[src/rtl/alu8_sched.sv]
// Two-requester round-robin scheduler around an inline 8-bit ALU (AND/OR/XOR/ADD/SUB/NOT).
// Optional per-requester accept counters enabled by defining ALU8_SCHED_STATS_EN.
module alu8_sched #(
    parameter int unsigned NREQ = 2,
    parameter int unsigned W    = 8
) (
    input  logic                clk,
    input  logic                rst,
    input  logic [NREQ-1:0]     req_valid,
    output logic [NREQ-1:0]     req_ready,
    input  logic [3*NREQ-1:0]   req_op,
    input  logic [W*NREQ-1:0]   req_a,
    input  logic [W*NREQ-1:0]   req_b,
    output logic                rsp_valid,
    input  logic                rsp_ready,
    output logic                rsp_id,
    output logic [W-1:0]        rsp_z,
    output logic                rsp_c,
    output logic                rsp_err,
    output logic [31:0]         stat_cnt
);

    typedef enum logic [1:0] {StIdle, StExec, StDone} state_e;

    localparam logic [2:0] OpAnd = 3'b000;
    localparam logic [2:0] OpOr  = 3'b001;
    localparam logic [2:0] OpXor = 3'b010;
    localparam logic [2:0] OpAdd = 3'b011;
    localparam logic [2:0] OpSub = 3'b100;
    localparam logic [2:0] OpNot = 3'b101;

    state_e       state_q, state_d;
    logic         last_grant_q, last_grant_d;
    logic [2:0]   op_q, op_d;
    logic [W-1:0] a_q, a_d, b_q, b_d;
    logic         id_q, id_d;
    logic [W-1:0] z_q, z_d;
    logic         c_q, c_d;
    logic         err_q, err_d;

    logic         grant_vld;
    logic         gsel;
    logic         accept;
    logic [W:0]   sum9;
    logic [W:0]   diff9;

    // Tie goes to whichever requester was not granted last.
    always_comb begin
        grant_vld = |req_valid;
        if (&req_valid) begin
            gsel = ~last_grant_q;
        end else begin
            gsel = req_valid[1];
        end
        req_ready = '0;
        if (state_q == StIdle && grant_vld) begin
            req_ready[gsel] = 1'b1;
        end
        accept = |(req_valid & req_ready);
    end

    assign sum9  = {1'b0, a_q} + {1'b0, b_q};
    assign diff9 = {1'b0, a_q} - {1'b0, b_q};

    always_comb begin
        state_d      = state_q;
        last_grant_d = last_grant_q;
        op_d         = op_q;
        a_d          = a_q;
        b_d          = b_q;
        id_d         = id_q;
        z_d          = z_q;
        c_d          = c_q;
        err_d        = err_q;
        unique case (state_q)
            StIdle: begin
                if (accept) begin
                    op_d         = gsel ? req_op[5:3] : req_op[2:0];
                    a_d          = gsel ? req_a[W +: W] : req_a[0 +: W];
                    b_d          = gsel ? req_b[W +: W] : req_b[0 +: W];
                    id_d         = gsel;
                    last_grant_d = gsel;
                    state_d      = StExec;
                end
            end
            StExec: begin
                z_d   = '0;
                c_d   = 1'b0;
                err_d = 1'b0;
                unique case (op_q)
                    OpAnd:   z_d = a_q & b_q;
                    OpOr:    z_d = a_q | b_q;
                    OpXor:   z_d = a_q ^ b_q;
                    OpAdd:   {c_d, z_d} = sum9;
                    OpSub:   {c_d, z_d} = diff9;
                    OpNot:   z_d = ~a_q;
                    default: err_d = 1'b1;
                endcase
                state_d = StDone;
            end
            StDone: begin
                if (rsp_ready) begin
                    state_d = StIdle;
                end
            end
            default: state_d = StIdle;
        endcase
    end

    always_ff @(posedge clk or posedge rst) begin
        if (rst) begin
            state_q      <= StIdle;
            last_grant_q <= 1'b1;
            op_q         <= '0;
            a_q          <= '0;
            b_q          <= '0;
            id_q         <= 1'b0;
            z_q          <= '0;
            c_q          <= 1'b0;
            err_q        <= 1'b0;
        end else begin
            state_q      <= state_d;
            last_grant_q <= last_grant_d;
            op_q         <= op_d;
            a_q          <= a_d;
            b_q          <= b_d;
            id_q         <= id_d;
            z_q          <= z_d;
            c_q          <= c_d;
            err_q        <= err_d;
        end
    end

    assign rsp_valid = (state_q == StDone);
    assign rsp_id    = id_q;
    assign rsp_z     = z_q;
    assign rsp_c     = c_q;
    assign rsp_err   = err_q;

`ifdef ALU8_SCHED_STATS_EN
    logic [15:0] cnt0_q, cnt0_d, cnt1_q, cnt1_d;

    // Saturating accept counters; illegal ops count as accepts.
    always_comb begin
        cnt0_d = cnt0_q;
        cnt1_d = cnt1_q;
        if (accept && !gsel && cnt0_q != 16'hFFFF) cnt0_d = cnt0_q + 16'd1;
        if (accept && gsel && cnt1_q != 16'hFFFF)  cnt1_d = cnt1_q + 16'd1;
    end

    always_ff @(posedge clk or posedge rst) begin
        if (rst) begin
            cnt0_q <= '0;
            cnt1_q <= '0;
        end else begin
            cnt0_q <= cnt0_d;
            cnt1_q <= cnt1_d;
        end
    end

    assign stat_cnt = {cnt1_q, cnt0_q};
`else
    assign stat_cnt = '0;
`endif

endmodule

[config.mk]
export PLATFORM = asap7
export DESIGN_NAME = alu8_sched
export DESIGN_NICKNAME = d
export VERILOG_FILES = /design/src/rtl/alu8_sched.sv
export SDC_FILE = /design/constraint.sdc
export NUM_CORES = 1
export LEC_CHECK = 0
export BUFFER_PORTS_ARGS = -buffer_cell BUFx2_ASAP7_75t_R
export CAP_MARGIN = 40
export CORE_UTILIZATION = 43
export CORNER = BC
export CTS_CLUSTER_SIZE = 8
export DETAILED_ROUTE_END_ITERATION = 16
export GPL_TIMING_DRIVEN = 0
export PLACE_DENSITY = 0.65
export SYNTH_ARGS = -nofsm -noshare
export SYNTH_HDL_FRONTEND = slang
export SYNTH_SLANG_ARGS = --single-unit
[constraint.sdc]
# times in ps, capacitances in fF
create_clock -name clk -period 580 [get_ports clk]
set_clock_uncertainty 10 [all_clocks]
set_input_delay 116 -clock clk [delete_from_list [all_inputs] [get_ports clk]]
set_output_delay 116 -clock clk [all_outputs]
set_load 5 [all_outputs]
[asap7_excerpts/config.mk]
# Excerpt of asap7/config.mk
# The design's config.mk overrides what is set with ?=.
export DONT_USE_CELLS          = *x1p*_ASAP7* *xp*_ASAP7*
export DONT_USE_CELLS          += SDF* ICG*
export IO_PLACER_H             ?= M4
export IO_PLACER_V             ?= M5
export MIN_ROUTING_LAYER       ?= M2
export MIN_CLK_ROUTING_LAYER   ?= M4
export MAX_ROUTING_LAYER       ?= M7
[asap7_excerpts/tech.lef]
# Excerpt of asap7/lef/asap7_tech_1x_201209.lef
LAYER M2
  TYPE ROUTING ;
  DIRECTION HORIZONTAL ;
  WIDTH 0.018 ;
  PITCH 0.045 0.036 ;
END M2
LAYER M3
  TYPE ROUTING ;
  DIRECTION VERTICAL ;
  PITCH 0.036 ;
  WIDTH 0.018 ;
END M3
LAYER M4
  TYPE ROUTING ;
  DIRECTION HORIZONTAL ;
  PITCH 0.048 ;
  WIDTH 0.024 ;
END M4
LAYER M5
  TYPE ROUTING ;
  DIRECTION VERTICAL ;
  PITCH 0.048 ;
  WIDTH 0.024 ;
END M5
LAYER M6
  TYPE ROUTING ;
  DIRECTION HORIZONTAL ;
  PITCH 0.064 ;
  WIDTH 0.032 ;
END M6
LAYER M7
  TYPE ROUTING ;
  DIRECTION VERTICAL ;
  PITCH 0.064 ;
  WIDTH 0.032 ;
  TYPE ROUTING ;
  DIRECTION VERTICAL ;
END M7
# Excerpt of asap7/lef/asap7sc7p5t_28_R_1x_220121a.lef
SITE asap7sc7p5t
  CLASS CORE ;
  SIZE 0.054 BY 0.270 ;
END asap7sc7p5t
[asap7_excerpts/setRC.tcl]
# Excerpt of asap7/setRC.tcl
# kohm/um and fF/um, for estimates until the routed wires are extracted.
set_layer_rc -layer M2 -resistance 4.62311E-02 -capacitance 1.84542E-01
set_layer_rc -layer M3 -resistance 3.63251E-02 -capacitance 1.53955E-01
set_layer_rc -layer M4 -resistance 2.03083E-02 -capacitance 1.89434E-01
set_layer_rc -layer M5 -resistance 1.93005E-02 -capacitance 1.71593E-01
set_layer_rc -layer M6 -resistance 1.18619E-02 -capacitance 1.76146E-01
set_layer_rc -layer M7 -resistance 1.25311E-02 -capacitance 1.47030E-01
set_wire_rc -signal -resistance 3.23151E-02 -capacitance 1.73323E-01
set_wire_rc -clock -resistance 5.13971E-02 -capacitance 1.44549E-01
[asap7_excerpts/cells.lib]
/* Parts of the Liberty data used for synthesis and timing (excerpt, values as in the source). It
   holds, for a selection of cell families, the type with the most instances after synthesis of run
   1. It also covers part of the worst setup path after synthesis of run 1. Some of that path's arcs
   have their delay table, with only the index points near the path's slews and loads. Further
   tables are examples, with their first few index points only. All files have the units and
   conditions of the first. Everything else is left out. */
/* asap7/lib/NLDM/asap7sc7p5t_INVBUF_RVT_FF_nldm_220122.lib.gz */
library (asap7sc7p5t_INVBUF_RVT_FF_nldm_211120) {
  delay_model : table_lookup;
  capacitive_load_unit (1,ff);
  leakage_power_unit : "1pW";
  time_unit : "1ps";
  voltage_unit : "1V";
  input_threshold_pct_fall : 50;
  input_threshold_pct_rise : 50;
  nom_temperature : 0;
  nom_voltage : 0.77;
  output_threshold_pct_fall : 50;
  output_threshold_pct_rise : 50;
  slew_lower_threshold_pct_fall : 10;
  slew_lower_threshold_pct_rise : 10;
  slew_upper_threshold_pct_fall : 90;
  slew_upper_threshold_pct_rise : 90;
  operating_conditions (PVT_0P77V_0C) {
    process : 1;
    temperature : 0;
    voltage : 0.77;
  }
  lu_table_template (delay_template_7x7_x1) {
    variable_1 : input_net_transition;
    variable_2 : total_output_net_capacitance;
  }
  cell (BUFx2_ASAP7_75t_R) {
    area : 0.0729;
    leakage_power () {
      value : 86.9786;
    }
    pin (Y) {
      direction : output;
      function : "A";
      max_capacitance : 92.16;
      timing () {
        related_pin : "A";
        timing_sense : positive_unate;
        timing_type : combinational;
        cell_rise (delay_template_7x7_x1) {
          index_1 ("20, 40");
          index_2 ("2.88, 5.76, 11.52, 23.04");
          values ( \
            "19.4002, 23.4934, 31.2509, 46.5124", \
            "23.184, 27.2907, 35.1222, 50.3904" \
          );
        }
        cell_fall (delay_template_7x7_x1) {
          index_1 ("5, 10");
          index_2 ("5.76, 11.52");
          values ( \
            "19.421, 26.363", \
            "21.0313, 27.9712" \
          );
        }
      }
    }
    pin (A) {
      direction : input;
      capacitance : 0.577042;
      rise_capacitance : 0.577042;
      fall_capacitance : 0.576706;
    }
  }
  cell (INVx1_ASAP7_75t_R) {
    area : 0.04374;
    leakage_power () {
      value : 32.6162;
    }
    pin (Y) {
      direction : output;
      function : "!A";
      max_capacitance : 46.08;
      timing () {
        related_pin : "A";
        timing_sense : negative_unate;
        timing_type : combinational;
        cell_fall (delay_template_7x7_x1) {
          index_1 ("5, 10, 20");
          index_2 ("0.72, 1.44");
          values ( \
            "4.69356, 6.37879", \
            "5.91043, 7.93671", \
            "7.4414, 10.1602" \
          );
        }
      }
    }
    pin (A) {
      direction : input;
      capacitance : 0.683716;
      rise_capacitance : 0.683678;
      fall_capacitance : 0.683716;
    }
  }
}
/* asap7/lib/NLDM/asap7sc7p5t_OA_RVT_FF_nldm_211120.lib.gz */
library (asap7sc7p5t_OA_RVT_FF_nldm_211120) {
  lu_table_template (delay_template_7x7_x1) {
    variable_1 : input_net_transition;
    variable_2 : total_output_net_capacitance;
  }
  cell (OA21x2_ASAP7_75t_R) {
    area : 0.10206;
    pin (Y) {
      direction : output;
      function : "(A1 * B) + (A2 * B)";
      max_capacitance : 92.16;
      timing () {
        related_pin : "A2";
        timing_sense : positive_unate;
        timing_type : combinational;
        cell_fall (delay_template_7x7_x1) {
          index_1 ("5, 10, 20");
          index_2 ("1.44, 2.88");
          values ( \
            "16.8908, 19.3758", \
            "18.2879, 20.7219", \
            "21.2878, 23.7336" \
          );
        }
      }
    }
    pin (A1) {
      direction : input;
      capacitance : 0.618357;
      rise_capacitance : 0.61012;
      fall_capacitance : 0.618357;
    }
    pin (A2) {
      direction : input;
      capacitance : 0.64849;
      rise_capacitance : 0.64849;
      fall_capacitance : 0.648421;
    }
    pin (B) {
      direction : input;
      capacitance : 0.636321;
      rise_capacitance : 0.636321;
      fall_capacitance : 0.629252;
    }
  }
}
/* asap7/lib/NLDM/asap7sc7p5t_SIMPLE_RVT_FF_nldm_211120.lib.gz */
library (asap7sc7p5t_SIMPLE_RVT_FF_nldm_250407) {
  lu_table_template (delay_template_7x7) {
    variable_1 : input_net_transition;
    variable_2 : total_output_net_capacitance;
  }
  cell (NOR2x1_ASAP7_75t_R) {
    area : 0.08748;
    pin (Y) {
      direction : output;
      function : "(!A * !B)";
      max_capacitance : 46.08;
      timing () {
        related_pin : "A";
        timing_sense : negative_unate;
        timing_type : combinational;
        cell_rise (delay_template_7x7) {
          index_1 ("10, 20");
          index_2 ("1.44, 2.88, 5.76");
          values ( \
            "10.0696, 13.8263, 21.2394", \
            "12.0373, 16.2116, 23.694" \
          );
        }
      }
    }
    pin (A) {
      direction : input;
      capacitance : 1.08944;
      rise_capacitance : 1.05275;
      fall_capacitance : 1.08944;
    }
    pin (B) {
      direction : input;
      capacitance : 1.10419;
      rise_capacitance : 1.10419;
      fall_capacitance : 1.10223;
    }
  }
}
/* asap7/lib/NLDM/asap7sc7p5t_SEQ_RVT_FF_nldm_220123.lib */
library (asap7sc7p5t_SEQ_RVT_FF_nldm_220123) {
  power_lut_template (passive_power_template_7x1) {
    variable_1 : input_transition_time;
  }
  cell (DFFASRHQNx1_ASAP7_75t_R) {
    area : 0.37908;
    leakage_power () {
      value : 190.671;
    }
    pin (QN) {
      direction : output;
      function : "IQN";
      max_capacitance : 46.08;
    }
    pin (CLK) {
      direction : input;
      capacitance : 0.503152;
      rise_capacitance : 0.503152;
      fall_capacitance : 0.502958;
      internal_power () {
        when : "(!D * !RESETN * !SETN * !QN)";
        rise_power (passive_power_template_7x1) {
          index_1 ("5, 10");
          values ( \
            "0.3345, 0.32966" \
          );
        }
      }
    }
    pin (D) {
      direction : input;
      capacitance : 0.623429;
      rise_capacitance : 0.623429;
      fall_capacitance : 0.620511;
    }
    pin (RESETN) {
      direction : input;
      capacitance : 0.802909;
      rise_capacitance : 0.802909;
      fall_capacitance : 0.800303;
    }
    pin (SETN) {
      direction : input;
      capacitance : 1.16446;
      rise_capacitance : 1.16211;
      fall_capacitance : 1.16446;
    }
    ff (IQN,IQNN) {
      clear : "!SETN";
      clocked_on : "CLK";
      next_state : "!D";
      preset : "!RESETN";
    }
  }
}
* The excerpt's cells in the synthesized netlist of run 1
** Cells by type
- BUFx2 :: number 47, area 3.426 um^2
- INVx1 :: number 40, area 1.750 um^2
- DFFASRHQNx1 :: number 33, area 12.510 um^2
- OA21x2 :: number 12, area 1.225 um^2
- NOR2x1 :: number 7, area 0.612 um^2
- other types (32) :: number 209, area 23.838 um^2
- total :: number 348, area 43.361 um^2

* Worst setup path after synthesis of run 1, arc by arc
Ideal clock, no wire load.
** Launch
- Kind :: input port to output port
- Input arrival :: 116.0 ps
** Arc by arc
- INVx1 :: pins A -> Y, transitions rise -> fall, input transition 0.0 ps, output load 0.65 fF, cell delay 3.3 ps, output arrival 119.3 ps
- OA21x2 :: pins A2 -> Y, transitions fall -> fall, input transition 3.8 ps, output load 0.58 fF, cell delay 15.0 ps, output arrival 134.4 ps
- BUFx2 :: pins A -> Y, transitions fall -> fall, input transition 6.1 ps, output load 6.06 fF, cell delay 20.1 ps, output arrival 154.5 ps
- NOR2x1 :: pins A -> Y, transitions fall -> rise, input transition 18.0 ps, output load 3.00 fF, cell delay 16.1 ps, output arrival 170.6 ps
- BUFx2 :: pins A -> Y, transitions rise -> rise, input transition 22.8 ps, output load 9.45 fF, cell delay 29.0 ps, output arrival 199.6 ps
** At the end point
- Arrival time :: 199.6 ps
- Data required time :: 454.0 ps
- Path slack :: 254.4 ps

==> results.md, run 1 <==
* Final Max Tran Viols at 0
* Die area at 145.0 um2
* MaxCap Viol Count at 0
* Share of cells above drive strength 1 at 0.4538
* CP required at 454 ps
* Worst-skew pair later-pin latency at 41 ps
* Post-synth top area share at 0.2885
* CTS Hold Bufs at 0
* DR vias/cell at 6.511
* Crit Path Max Fanout at 10
* Grt total ovfl at 0
* CTS tree: built
* Initial Util at 0.4465
* Yosys reg bits at 33
* Total track usage at 0.08201
* Layout area overhead at 22.66%
* TNS Setup at 0 ps
* Clock Root Buffer: BUFx2
* Leak Pwr at 0.02776 uW
* Crit path kind: in2out
* Vias at 3568
* Post-synth ARST share at 1.000
* Startpoint types: primary input
* Area contributors post-synth: DFFASRHQNx1 29%, BUFx2 7.9%, AO21x1 5.9%, OA211x2 5.1%, AO32x1 4.6%
* HPWL Detailed at 795.6 um
* Clock Sinks at 33
* Worst hold slack at 28.10 ps
* FMAX at 2.692 GHz
* Peak supply drop at 0.004265 V
* Worst Hold Class: reg2reg
* Min Tclk post-route at 371.5 ps
* Core Box Area at 97.10 um2
* Die X at 12.04 um
* FILL cells at 574
* Post_cts resized at 0
* Largest net degree at the start of global routing at 20
* Post-CTS Setup Bufs at 0
* Final antenna-violating net count at 0
* Post-synthesis sequential area ratio at 0.2885
* Setup violations, final at 0
* DRC Markers at 0
* Clk buf depth at 2
* FF-to-FF Start: b_q[1]$_DFFE_PP0P_
* Vias in the first global route at 3195
* Placement Rows at 36
* Synth unique cells at 37
* First-pass GRT wire length at 1569 um
* Start point of the critical path: req_valid[0]
* Htree depth at 2
* Final GP Congestion at 0.5898
* Cts bufs inserted at 5
* Worst setup EP type: output port
* Final worst setup slack at 208.5 ps
* RSZ-0062 raised after global routing: false
* Ys Warns at 1
* Yosys top cell by area: DFFASRHQNx1
* Worst slack, placed at 208.3 ps
* Final Hold Fails at 0
* PwrDens at 18460 nW/um2
* Top_reg_cell synth: DFFASRHQNx1
* # IOs at 89
* Ant diodes at 0
* Initial DRC count at 55
* Worst rel slew slack at 0.6672
* Min-delay src: rsp_z[6]$_DFFE_PP0P_
* Drt first pass iters at 4
* Clk slew on worst S/H paths at 28 ps
* Final period utilization at 0.6404
* Routed len/inst at 1.783 um
* WP data arrival at 245 ps
* Cells after synthesis at 348
* Mapped cell area at 43.36 um2
* Syn Area/Cell at 0.1246 um2
* Fin nets at 520
* Worst-margin pin slew at 106.5 ps
* PortBufs at 56
* Chip height at 12.04 um
* Routed WL at 977 um
* Status: finished clean
area by class of cell:
type	instances	area, um2	area share
Multi-Input combinational cell	211	24.01	0.4515
Timing Repair Buffer	57	4.345	0.08169
Clock inverter	3	0.2624	0.004934
Buffer	58	4.739	0.08909
Tap cell	72	2.100	0.03947
Sequential cell	33	12.51	0.2352
Clock buffer	5	0.3645	0.006853
Inverter	44	2.012	0.03783
Tie cell	65	2.843	0.05345
per-stage QoR:
step           utilization  area, um2  power, uW  cells
3_5_place_dp        0.5413      52.56      931.0    540
4_1_cts             0.5477      53.19      981.1    548
2_1_floorplan            -      46.12      841.4    411
5_1_grt             0.5477      53.19       1018    548
6_report            0.5477      53.19      981.7    548
3_3_place_gp        0.5386      52.30      926.2    539
worst max-delay path: stages:
cell,delay (ps)
BUFx2,13
INVx1,6
OA21x2,14
BUFx2,21
NOR2x1,21
BUFx2,28
BUFx2,24
cell families (layout without fill, tap and decap cells):
group | after synthesis | in the layout | synth area share
AO/OA/AOI/OAI | 122 | 122 | 0.3376
buffers and inverters | 102 | 167 | 0.1557
AND/OR/NAND/NOR | 66 | 66 | 0.1345
flip-flops | 33 | 33 | 0.2885
XOR/XNOR | 12 | 12 | 0.04506
adder cells (fa/ha/maj) | 11 | 11 | 0.03665
other | 2 | 65 | 0.002017
per-layer routing:
metal  share of wire  track usage  wire (um)  vias to the layer above
M7                 0            0          0                        -
M6                 0            0          0                        0
M5             0.037      0.02273         36                        0
M4              0.11      0.03258        109                       42
M3              0.46       0.1572        452                      255
M2              0.39       0.1893        378                     1897
M1                 -            -          -                     1374
report_power, final:
part	total [uW]	internal (uW)	leakage (uW)	switching (uW)
Combinational	744	362	0.0235	381
Clock	50.8	15.3	0.000413	35.5
Sequential	187	152	0.00386	35.6
Total	982	529	0.0278	452
sequential cells by signal, summed over array words and instances, names as in the netlist:
signal / flops
a_q: 8
rsp_err: 1
rsp_z: 8
op_q: 3
last_grant_q: 1
rsp_c: 1
rsp_id: 1
b_q: 8
state_q: 2
path summary, 6_finish.rpt:
check	slack (ps)	end	cells after the start
max	209	req_ready[0]	7
min	28	rsp_z[6]$_DFFE_PP0P_	1
max reg2reg	300	rsp_z[7]$_DFFE_PP0P_	8
min reg2reg	28	rsp_z[6]$_DFFE_PP0P_	1
max in group asynchronous	410	last_grant_q$_DFFE_PP1P_	3
min in group asynchronous	85	op_q[1]$_DFFE_PP0P_	2
cell usage after synthesis, types with 3 or more instances:
| cell type | instances |
|---|---|
| OA211x2 | 19 |
| OR4x1 | 3 |
| MAJx2 | 9 |
| AND2x2 | 20 |
| OR3x1 | 3 |
| OA21x2 | 12 |
| XOR2x2 | 4 |
| BUFx2 | 47 |
| BUFx6f | 6 |
| AO32x1 | 17 |
| OA222x2 | 3 |
| AO221x1 | 10 |
| NAND2x1 | 20 |
| NOR2x1 | 7 |
| BUFx3 | 5 |
| OAI21x1 | 5 |
| AOI21x1 | 11 |
| DFFASRHQNx1 | 33 |
| INVx1 | 40 |
| OA22x2 | 5 |
| OR2x2 | 5 |
| AO21x1 | 29 |
| AND3x1 | 7 |
| AOI221x1 | 3 |
| XNOR2x2 | 6 |
placed cells by master, fill, tap and decap left out, drive strengths merged, types with 11 or more instances in the layout:
master	instances
BUF	120
INV	47
DFFASRHQN	33
TIEHI	33
TIELO	32
AO21	29
AND2	20
NAND2	20
OA211	19
AO32	17
OA21	12
AOI21	11
(Power assumes the default switching activity.)
==> run 2: changes to the inputs <==
--- a/config.mk
+++ b/config.mk
@@ -5,6 +5,7 @@
 export SDC_FILE = /design/constraint.sdc
 export NUM_CORES = 1
 export LEC_CHECK = 0
+export ABC_AREA = 1
 export BUFFER_PORTS_ARGS = -buffer_cell BUFx2_ASAP7_75t_R
 export CAP_MARGIN = 40
 export CORE_UTILIZATION = 43
==> constraint.sdc (replaced) <==
# times in ps, capacitances in fF
create_clock -name clk -period 360 [get_ports clk]
set_clock_uncertainty 10 [all_clocks]
set_input_delay 72 -clock clk [delete_from_list [all_inputs] [get_ports clk]]
set_output_delay 72 -clock clk [all_outputs]
set_load 5 [all_outputs]
==> run 2 against run 1 <==
  * Sequential share of layout area decreased by 0.36 points
  * Clock-buffer cell count unchanged
  * Global-route usage decreased by 0.76 points
  * Synthesized cell count increased by 6.0%
  * Combinational power increased by 61%
  * Critical path depth decreased by 2
  * Cell count increased by 4.2%
  * Synthesized area increased by 1.9%
  * Register-to-register slack got worse by 170 ps
  * Hold slack improved by 1.8 ps
  * Sequential cell count unchanged
  * Critical path type is now reg2out
  * Highest routed layer unchanged
==> results.md, run 2 <==
* Status: finished clean
* Final Hold Fails at 0 (unchanged)
* CTS tree: built
* CTS Hold Bufs at 0 (unchanged)
* Yosys top cell by area: DFFASRHQNx1
* Routed WL at 884 um (-9.5%)
* Worst hold slack at 29.89 ps (+1.794 ps)
* FILL cells at 630 (+9.8%)
* R2R Path End: rsp_c$_DFFE_PP0P_
* Placement Rows at 37 (+2.8%)
* Final antenna-violating net count at 0 (unchanged)
* TNS Setup at 0 ps (unchanged)
* Peak supply drop at 0.007025 V (+65%)
* Hold path cells at 1 (unchanged)
* WP data arrival at 199 ps (-46 ps)
* Cts bufs inserted at 5 (unchanged)
* Initial DRC count at 70 (+27%)
* Post-route cell area at 54.00 um2 (+1.5%)
* Worst rel slew slack at 0.6481 (-0.01918)
* Yosys reg bits at 33 (unchanged)
* Crit path kind: reg2out
* FMAX at 3.553 GHz
* Final GP Congestion at 0.5924 (+0.44%)
* Vias at 3317 (-7.0%)
* Seq pwr share at 0.190 (about the same)
* PortBufs at 56 (unchanged)
* Clock Root Buffer: BUFx2
* CP required at 278 ps (-176 ps)
* Count leader, synth: INVx1
* Commonest non-fill, non-tap cell in the layout: BUFx2
* Post-synth top area share at 0.2832 (-0.005332)
* Die area at 147.3 um2 (+1.6%)
* # IOs at 89 (unchanged)
* Startpoint types: flip-flop
* Vias in the first global route at 3099 (-3.0%)
* DRC Markers at 0 (unchanged)
* Post-synthesis sequential area ratio at 0.2832 (-0.005332)
* Setup violations, final at 0 (unchanged)
* MaxCap Viol Count at 0 (unchanged)
* HPWL Detailed at 762.6 um (-4.1%)
* Die X at 12.14 um (+0.78%)
* Clk buf depth at 2 (unchanged)
* Clock Sinks at 33 (unchanged)
* Worst-margin pin slew at 112.6 ps (+6.136 ps)
* Post-CTS Setup Bufs at 0 (unchanged)
* FF-to-FF path depth at 9 (+1)
* Total track usage at 0.07439 (-0.007624)
* Util after Layout at 0.5353 (-0.01241)
* Post-synthesis adder-cell area fraction at 0.01221 (-0.02444)
* Sw Share at 0.5257 (+0.06493)
* Compound-Gate Fraction of Synth Area at 0.2564 (-0.08116)
* Post_cts resized at 0 (unchanged)
* Syn Area/Cell at 0.1197 um2 (-3.9%)
* Min Tclk post-route at 281.4 ps
* Share of cells above drive strength 1 at 0.3280 (-0.1258)
* Dpl cell area at 53.38 um2 (+1.6%)
* Drt first pass iters at 4 (unchanged)
* Final period utilization at 0.7818
* FF-to-FF Start: a_q[0]$_DFFE_PP0P_
* First-pass GRT wire length at 1425 um (-9.2%)
* Largest family of logic cells by synthesized area: compound AO/OA/AOI/OAI gates
* Clock share of power at 0.051 (about the same)
* Top_reg_cell synth: DFFASRHQNx1
* Grt total ovfl at 0 (unchanged)
* Ant diodes at 0 (unchanged)
* Worst-skew pair later-pin latency at 40 ps (about the same)
* Crit Path Max Fanout at 10 (unchanged)
* Layout area overhead at 22.25%
* Simple-gate share of the synthesized area at 0.2528 (+0.1183)
* XOR/XNOR share of the synthesized area at 0.03729 (-0.007763)
* Worst setup EP type: output port
* Routed len/inst at 1.548 um (-13%)
* Chip height at 12.14 um (+0.78%)
* Pint at 748.9 uW (+41%)
* Area contributors post-synth: DFFASRHQNx1 28%, NOR2x1 8.7%, AOI21x1 6.6%, BUFx2 6.4%, AO221x1 5.3%
* Synth unique cells at 35 (-5.4%)
* Cells after synthesis at 369 (+6.0%)
* Worst Hold Class: reg2reg
* Leak Pwr at 0.02731 uW (-1.6%)
* Post-synth ARST share at 1.000 (unchanged)
* Leading cell types in the layout, fill and taps excluded: 100 x BUFx2, 51 x INVx1, 44 x NOR2x1, 33 x DFFASRHQNx1, 33 x TIEHIx1
* R2R Setup Slk at 127 ps (-173 ps)
* Hold EP: rsp_z[3]$_DFFE_PP0P_
* Synth top cells by count: 51 x INVx1, 44 x NOR2x1, 39 x BUFx2
* Min-delay src: rsp_z[3]$_DFFE_PP0P_
* Sw Pwr at 830.1 uW (+84%)
* Final Max Tran Viols at 0 (unchanged)
* DR vias/cell at 5.809 (-11%)
* Core Box Area at 100.9 um2 (+3.9%)
* Fin nets at 541 (+4.0%)
* Htree depth at 2 (unchanged)
* PwrDens at 29240 nW/um2 (+58%)
* Combinational Power Share at 0.758 (about the same)
* RSZ-0062 raised after global routing: false
* Initial Util at 0.4379 (-0.008626)
* Largest net degree at the start of global routing at 19 (-5.0%)
* Mapped cell area at 44.18 um2 (+1.9%)
* Ys Warns at 1 (unchanged)
* Clk slew on worst S/H paths at 29 ps (about the same)
## run 2: worst max-delay path, stage by stage, from the launching register on
cell,delay (ps)
DFFASRHQNx1,54
NAND2x1,18
NOR2x1,17
AND2x2,23
BUFx2,23
BUFx2,23
## run 2: cell families after synthesis
kind of cell | count (synthesis)
AND/OR/NAND/NOR | 117
buffers and inverters | 109
AO/OA/AOI/OAI | 95
flip-flops | 33
XOR/XNOR | 10
adder cells (fa/ha/maj) | 3
other | 2
## run 2: layer usage
metal  routed length, um  global-route usage
M2                   344              0.1687
M3                   423              0.1474
M4                    77             0.02634
M5                    38             0.02223
M6                     0                   0
M7                     0                   0
## run 2: area by class of cell
class                      instances  area [um2]  share of cell area
buffer                            51       4.214             0.07802
clock buffer                       5      0.3645            0.006749
clock inverter                     3      0.2624            0.004860
inverter                          58       2.683             0.04968
multi-input combinational        225       24.68              0.4571
sequential                        33       12.51              0.2316
tap                               74       2.158             0.03996
tie                               65       2.843             0.05265
timing repair buffer              57       4.287             0.07937
## run 2: power by group through the flow
stage / sequential, uW / clock [uW] / combinational [uW]
detailed placement: 306 / 0 / 1200
global route: 306 / 86.9 / 1250
global placement: 306 / 0 / 1190
CTS: 302 / 83.9 / 1200
finish: 300 / 81.3 / 1200
floorplan: 300 / 0 / 1070
## run 2: how the worst max path moves through the flow
stage / from / endpoint / depth (start not counted)
4_1_cts: state_q[1]$_DFFE_PP0P_ / req_ready[0] / 5
3_3_place_gp: req_valid[1] / req_ready[1] / 6
3_5_place_dp: req_valid[1] / req_ready[1] / 6
6_report: state_q[1]$_DFFE_PP0P_ / req_ready[0] / 5
5_1_grt: state_q[1]$_DFFE_PP0P_ / req_ready[0] / 5
2_1_floorplan: req_valid[1] / req_ready[1] / 4
## run 2: stage by stage
stage	worst slack (ps)	power, uW	cells
2_1_floorplan	136.1	1368	432
3_3_place_gp	92.58	1498	562
3_5_place_dp	92.30	1505	563
4_1_cts	76.72	1586	571
5_1_grt	68.99	1644	571
6_report	78.56	1579	571
==> run 3: changes to the inputs <==
--- a/config.mk
+++ b/config.mk
@@ -13,7 +13,7 @@
 export CTS_CLUSTER_SIZE = 8
 export DETAILED_ROUTE_END_ITERATION = 16
 export GPL_TIMING_DRIVEN = 0
-export PLACE_DENSITY = 0.65
+export PLACE_DENSITY = 0.67
 export SYNTH_ARGS = -nofsm -noshare
 export SYNTH_HDL_FRONTEND = slang
 export SYNTH_SLANG_ARGS = --single-unit
==> constraint.sdc (replaced) <==
# times in ps, capacitances in fF
create_clock -name clk -period 235 [get_ports clk]
set_clock_uncertainty 10 [all_clocks]
set_input_delay 47 -clock clk [delete_from_list [all_inputs] [get_ports clk]]
set_output_delay 47 -clock clk [all_outputs]
set_load 5 [all_outputs]
==> run 3 against run 2 <==
  * Sequential power grew 53%
  * Hold slack lost 22 ps
  * First-iteration DRC count grew 14%
  * Register-to-register slack worse by 120 ps
  * Combinational power increased by 56%
  * Non-clock buffer count grew 2
==> results.md, run 3 (synthesized netlist as in run 2, its figures left out) <==
* Worst rel slew slack at 0.6201 (-0.02793)
* Die X at 12.14 um (unchanged)
* R2R Path End: rsp_c$_DFFE_PP0P_
* RSZ-0062 raised after global routing: false
* Final Max Tran Viols at 0 (unchanged)
* Die area at 147.3 um2 (unchanged)
* Grt total ovfl at 0 (unchanged)
* CP bufs+invs at 3 (+1)
* FMAX at 4.398 GHz
* Cts bufs inserted at 5 (unchanged)
* Layout area overhead at 23.63%
* Peak supply drop at 0.01090 V (+55%)
* Vias at 3335 (+0.54%)
* PortBufs at 56 (unchanged)
* Min-delay src: req_a[8]
* Clk slew on worst S/H paths at 27 ps (-2 ps)
* Final GP Congestion at 0.5902 (-0.37%)
* Hold path cells at 3 (+2)
* Initial Util at 0.4379 (unchanged)
* FF-to-FF path depth at 9 (unchanged)
* Worst Hold Class: in2reg
* CTS Hold Bufs at 0 (unchanged)
* Layout Cells excl Fill at 573 (+0.35%)
* Clk buf depth at 2 (unchanged)
* DRC Markers at 0 (unchanged)
* Clock Root Buffer: BUFx2
* Vias in the first global route at 3161 (+2.0%)
* FF-to-FF Start: b_q[1]$_DFFE_PP0P_
* Chip height at 12.14 um (unchanged)
* Initial DRC count at 80 (+14%)
* Final Hold Fails at 0 (unchanged)
* Critical-path cell list: BUFx3 -> INVx1 -> FAx1 -> INVx1 -> NOR3x1 -> OAI21x1 -> NAND2x1 -> AO21x1 -> AOI21x1
* Worst-margin pin slew at 121.6 ps (+8.938 ps)
* # IOs at 89 (unchanged)
* Hold EP: a_q[0]$_DFFE_PP0P_
* Commonest non-fill, non-tap cell in the layout: BUFx2
* R2R Setup Slk at 8 ps (-119 ps)
* Status: finished clean
* CTS tree: built
* Final worst setup slack at 7.616 ps (-70.95 ps)
* Placement Rows at 37 (unchanged)
* Core Box Area at 100.9 um2 (unchanged)
* DR vias/cell at 5.820 (+0.19%)
* Routed len/inst at 1.583 um (+2.2%)
* Kind of cell adding the most delay to the critical path: buffers and inverters
* Worst setup EP type: flip-flop
* Final antenna-violating net count at 0 (unchanged)
* Startpoint types: flip-flop
* Share of cells above drive strength 1 at 0.3327 (+0.004698)
* Start point of the critical path: b_q[1]$_DFFE_PP0P_
* Fin nets at 543 (+0.37%)
* Leak Pwr at 0.02797 uW (+2.4%)
* Crit-path max cell delay at 42 ps (-12 ps)
* Min Tclk post-route at 227.4 ps
* Largest net degree at the start of global routing at 19 (unchanged)
* Routed WL at 907 um (+2.6%)
* CP required at 251 ps (-27 ps)
* WP data arrival at 243 ps (+44 ps)
* Worst-skew pair later-pin latency at 39 ps (about the same)
* DP Cell Count at 563 (unchanged)
* Clock Sinks at 33 (unchanged)
* Worst slack, placed at 7.670 ps (-84.63 ps)
* Most frequent CP cell: INVx1
* Crit-path slowest cell: DFFASRHQNx1
* First-pass GRT wire length at 1440 um (+1.1%)
* Leading cell types in the layout, fill and taps excluded: 98 x BUFx2, 51 x INVx1, 43 x NOR2x1, 33 x DFFASRHQNx1, 33 x TIEHIx1
* Setup violations, final at 0 (unchanged)
* MaxCap Viol Count at 0 (unchanged)
* Total track usage at 0.07455 (+0.0001630)
* Crit Path Max Fanout at 6 (-4)
* Htree depth at 2 (unchanged)
* Crit path kind: reg2reg
* Final period utilization at 0.9676
* TNS Setup at 0 ps (unchanged)
* Util after Layout at 0.5414 (+0.006071)
* Ant diodes at 0 (unchanged)
* HPWL Detailed at 770.3 um (+1.0%)
* Drt first pass iters at 3 (-1)
* PwrDens at 45640 nW/um2 (+56%)
run 3: cell count changes in the layout (fill, tap and decap cells not counted):
| cell | delta |
|---|---|
| BUFx12 | +2 |
| AND2x2 | -1 |
| BUFx2 | -2 |
| BUFx3 | +4 |
| NOR2x1 | -1 |
| AND2x4 | +1 |
| NOR2x2 | +1 |
| INVx5 | -1 |
| INVx3 | -1 |
run 3: area by class of cell:
cell class                      instances  area, um2
Tap cell                               74      2.158
Tie cell                               65      2.843
Clock inverter                          1    0.08748
Multi-Input combinational cell        225      24.80
Clock buffer                            7     0.8311
Inverter                               58      2.683
Timing Repair Buffer                   61      4.636
Sequential cell                        33      12.51
Buffer                                 49      4.068
Fill cell                             623      46.26
run 3: where the power goes:
part	switching, uW	internal, uW	total [uW]
sequential	83.5	374	458
combinational	1120	751	1870
clock	80.1	88.8	169
run 3: worst max-delay path by stage:
stage          depth (start not counted)  slack [ps]                 to
2_1_floorplan                          9          18  rsp_c$_DFFE_PP0P_
3_3_place_gp                           9           8  rsp_c$_DFFE_PP0P_
3_5_place_dp                           9           8  rsp_c$_DFFE_PP0P_
4_1_cts                                9           2  rsp_c$_DFFE_PP0P_
5_1_grt                                4         0.4       req_ready[0]
6_report                               9           8  rsp_c$_DFFE_PP0P_
run 3: worst reg2reg max path: stages (launching register included):
cell	delay, ps
DFFASRHQNx1	42
BUFx3	20
INVx1	21
FAx1	33
INVx1	21
NOR3x1	18
OAI21x1	16
NAND2x1	8
AO21x1	17
AOI21x1	8
run 3: per-stage QoR:
| step | hold slack [ps] | total power, uW | instance area (um2) |
|---|---|---|---|
| detailed placement | 30.65 | 2306 | 53.38 |
| global placement | 29.61 | 2293 | 53.17 |
| global route | 5.700 | 2584 | 54.62 |
| CTS | 7.158 | 2480 | 54.35 |
| floorplan | 28.29 | 2096 | 46.93 |
| finish | 7.790 | 2493 | 54.62 |
run 3: routing by layer:
layer	GRT usage	up-vias	wire (um)
M2	0.1672	1747	355
M7	0	-	0
M3	0.1484	183	424
M1	-	1351	-
M5	0.02279	0	44
M6	0	0	0
M4	0.02714	54	83
run 3: repair_timing:
item	in CTS	in global routing
setup buffers	1	3
pin swaps	0	1
setup endpoints to repair	2	3
gates resized for setup	2	0
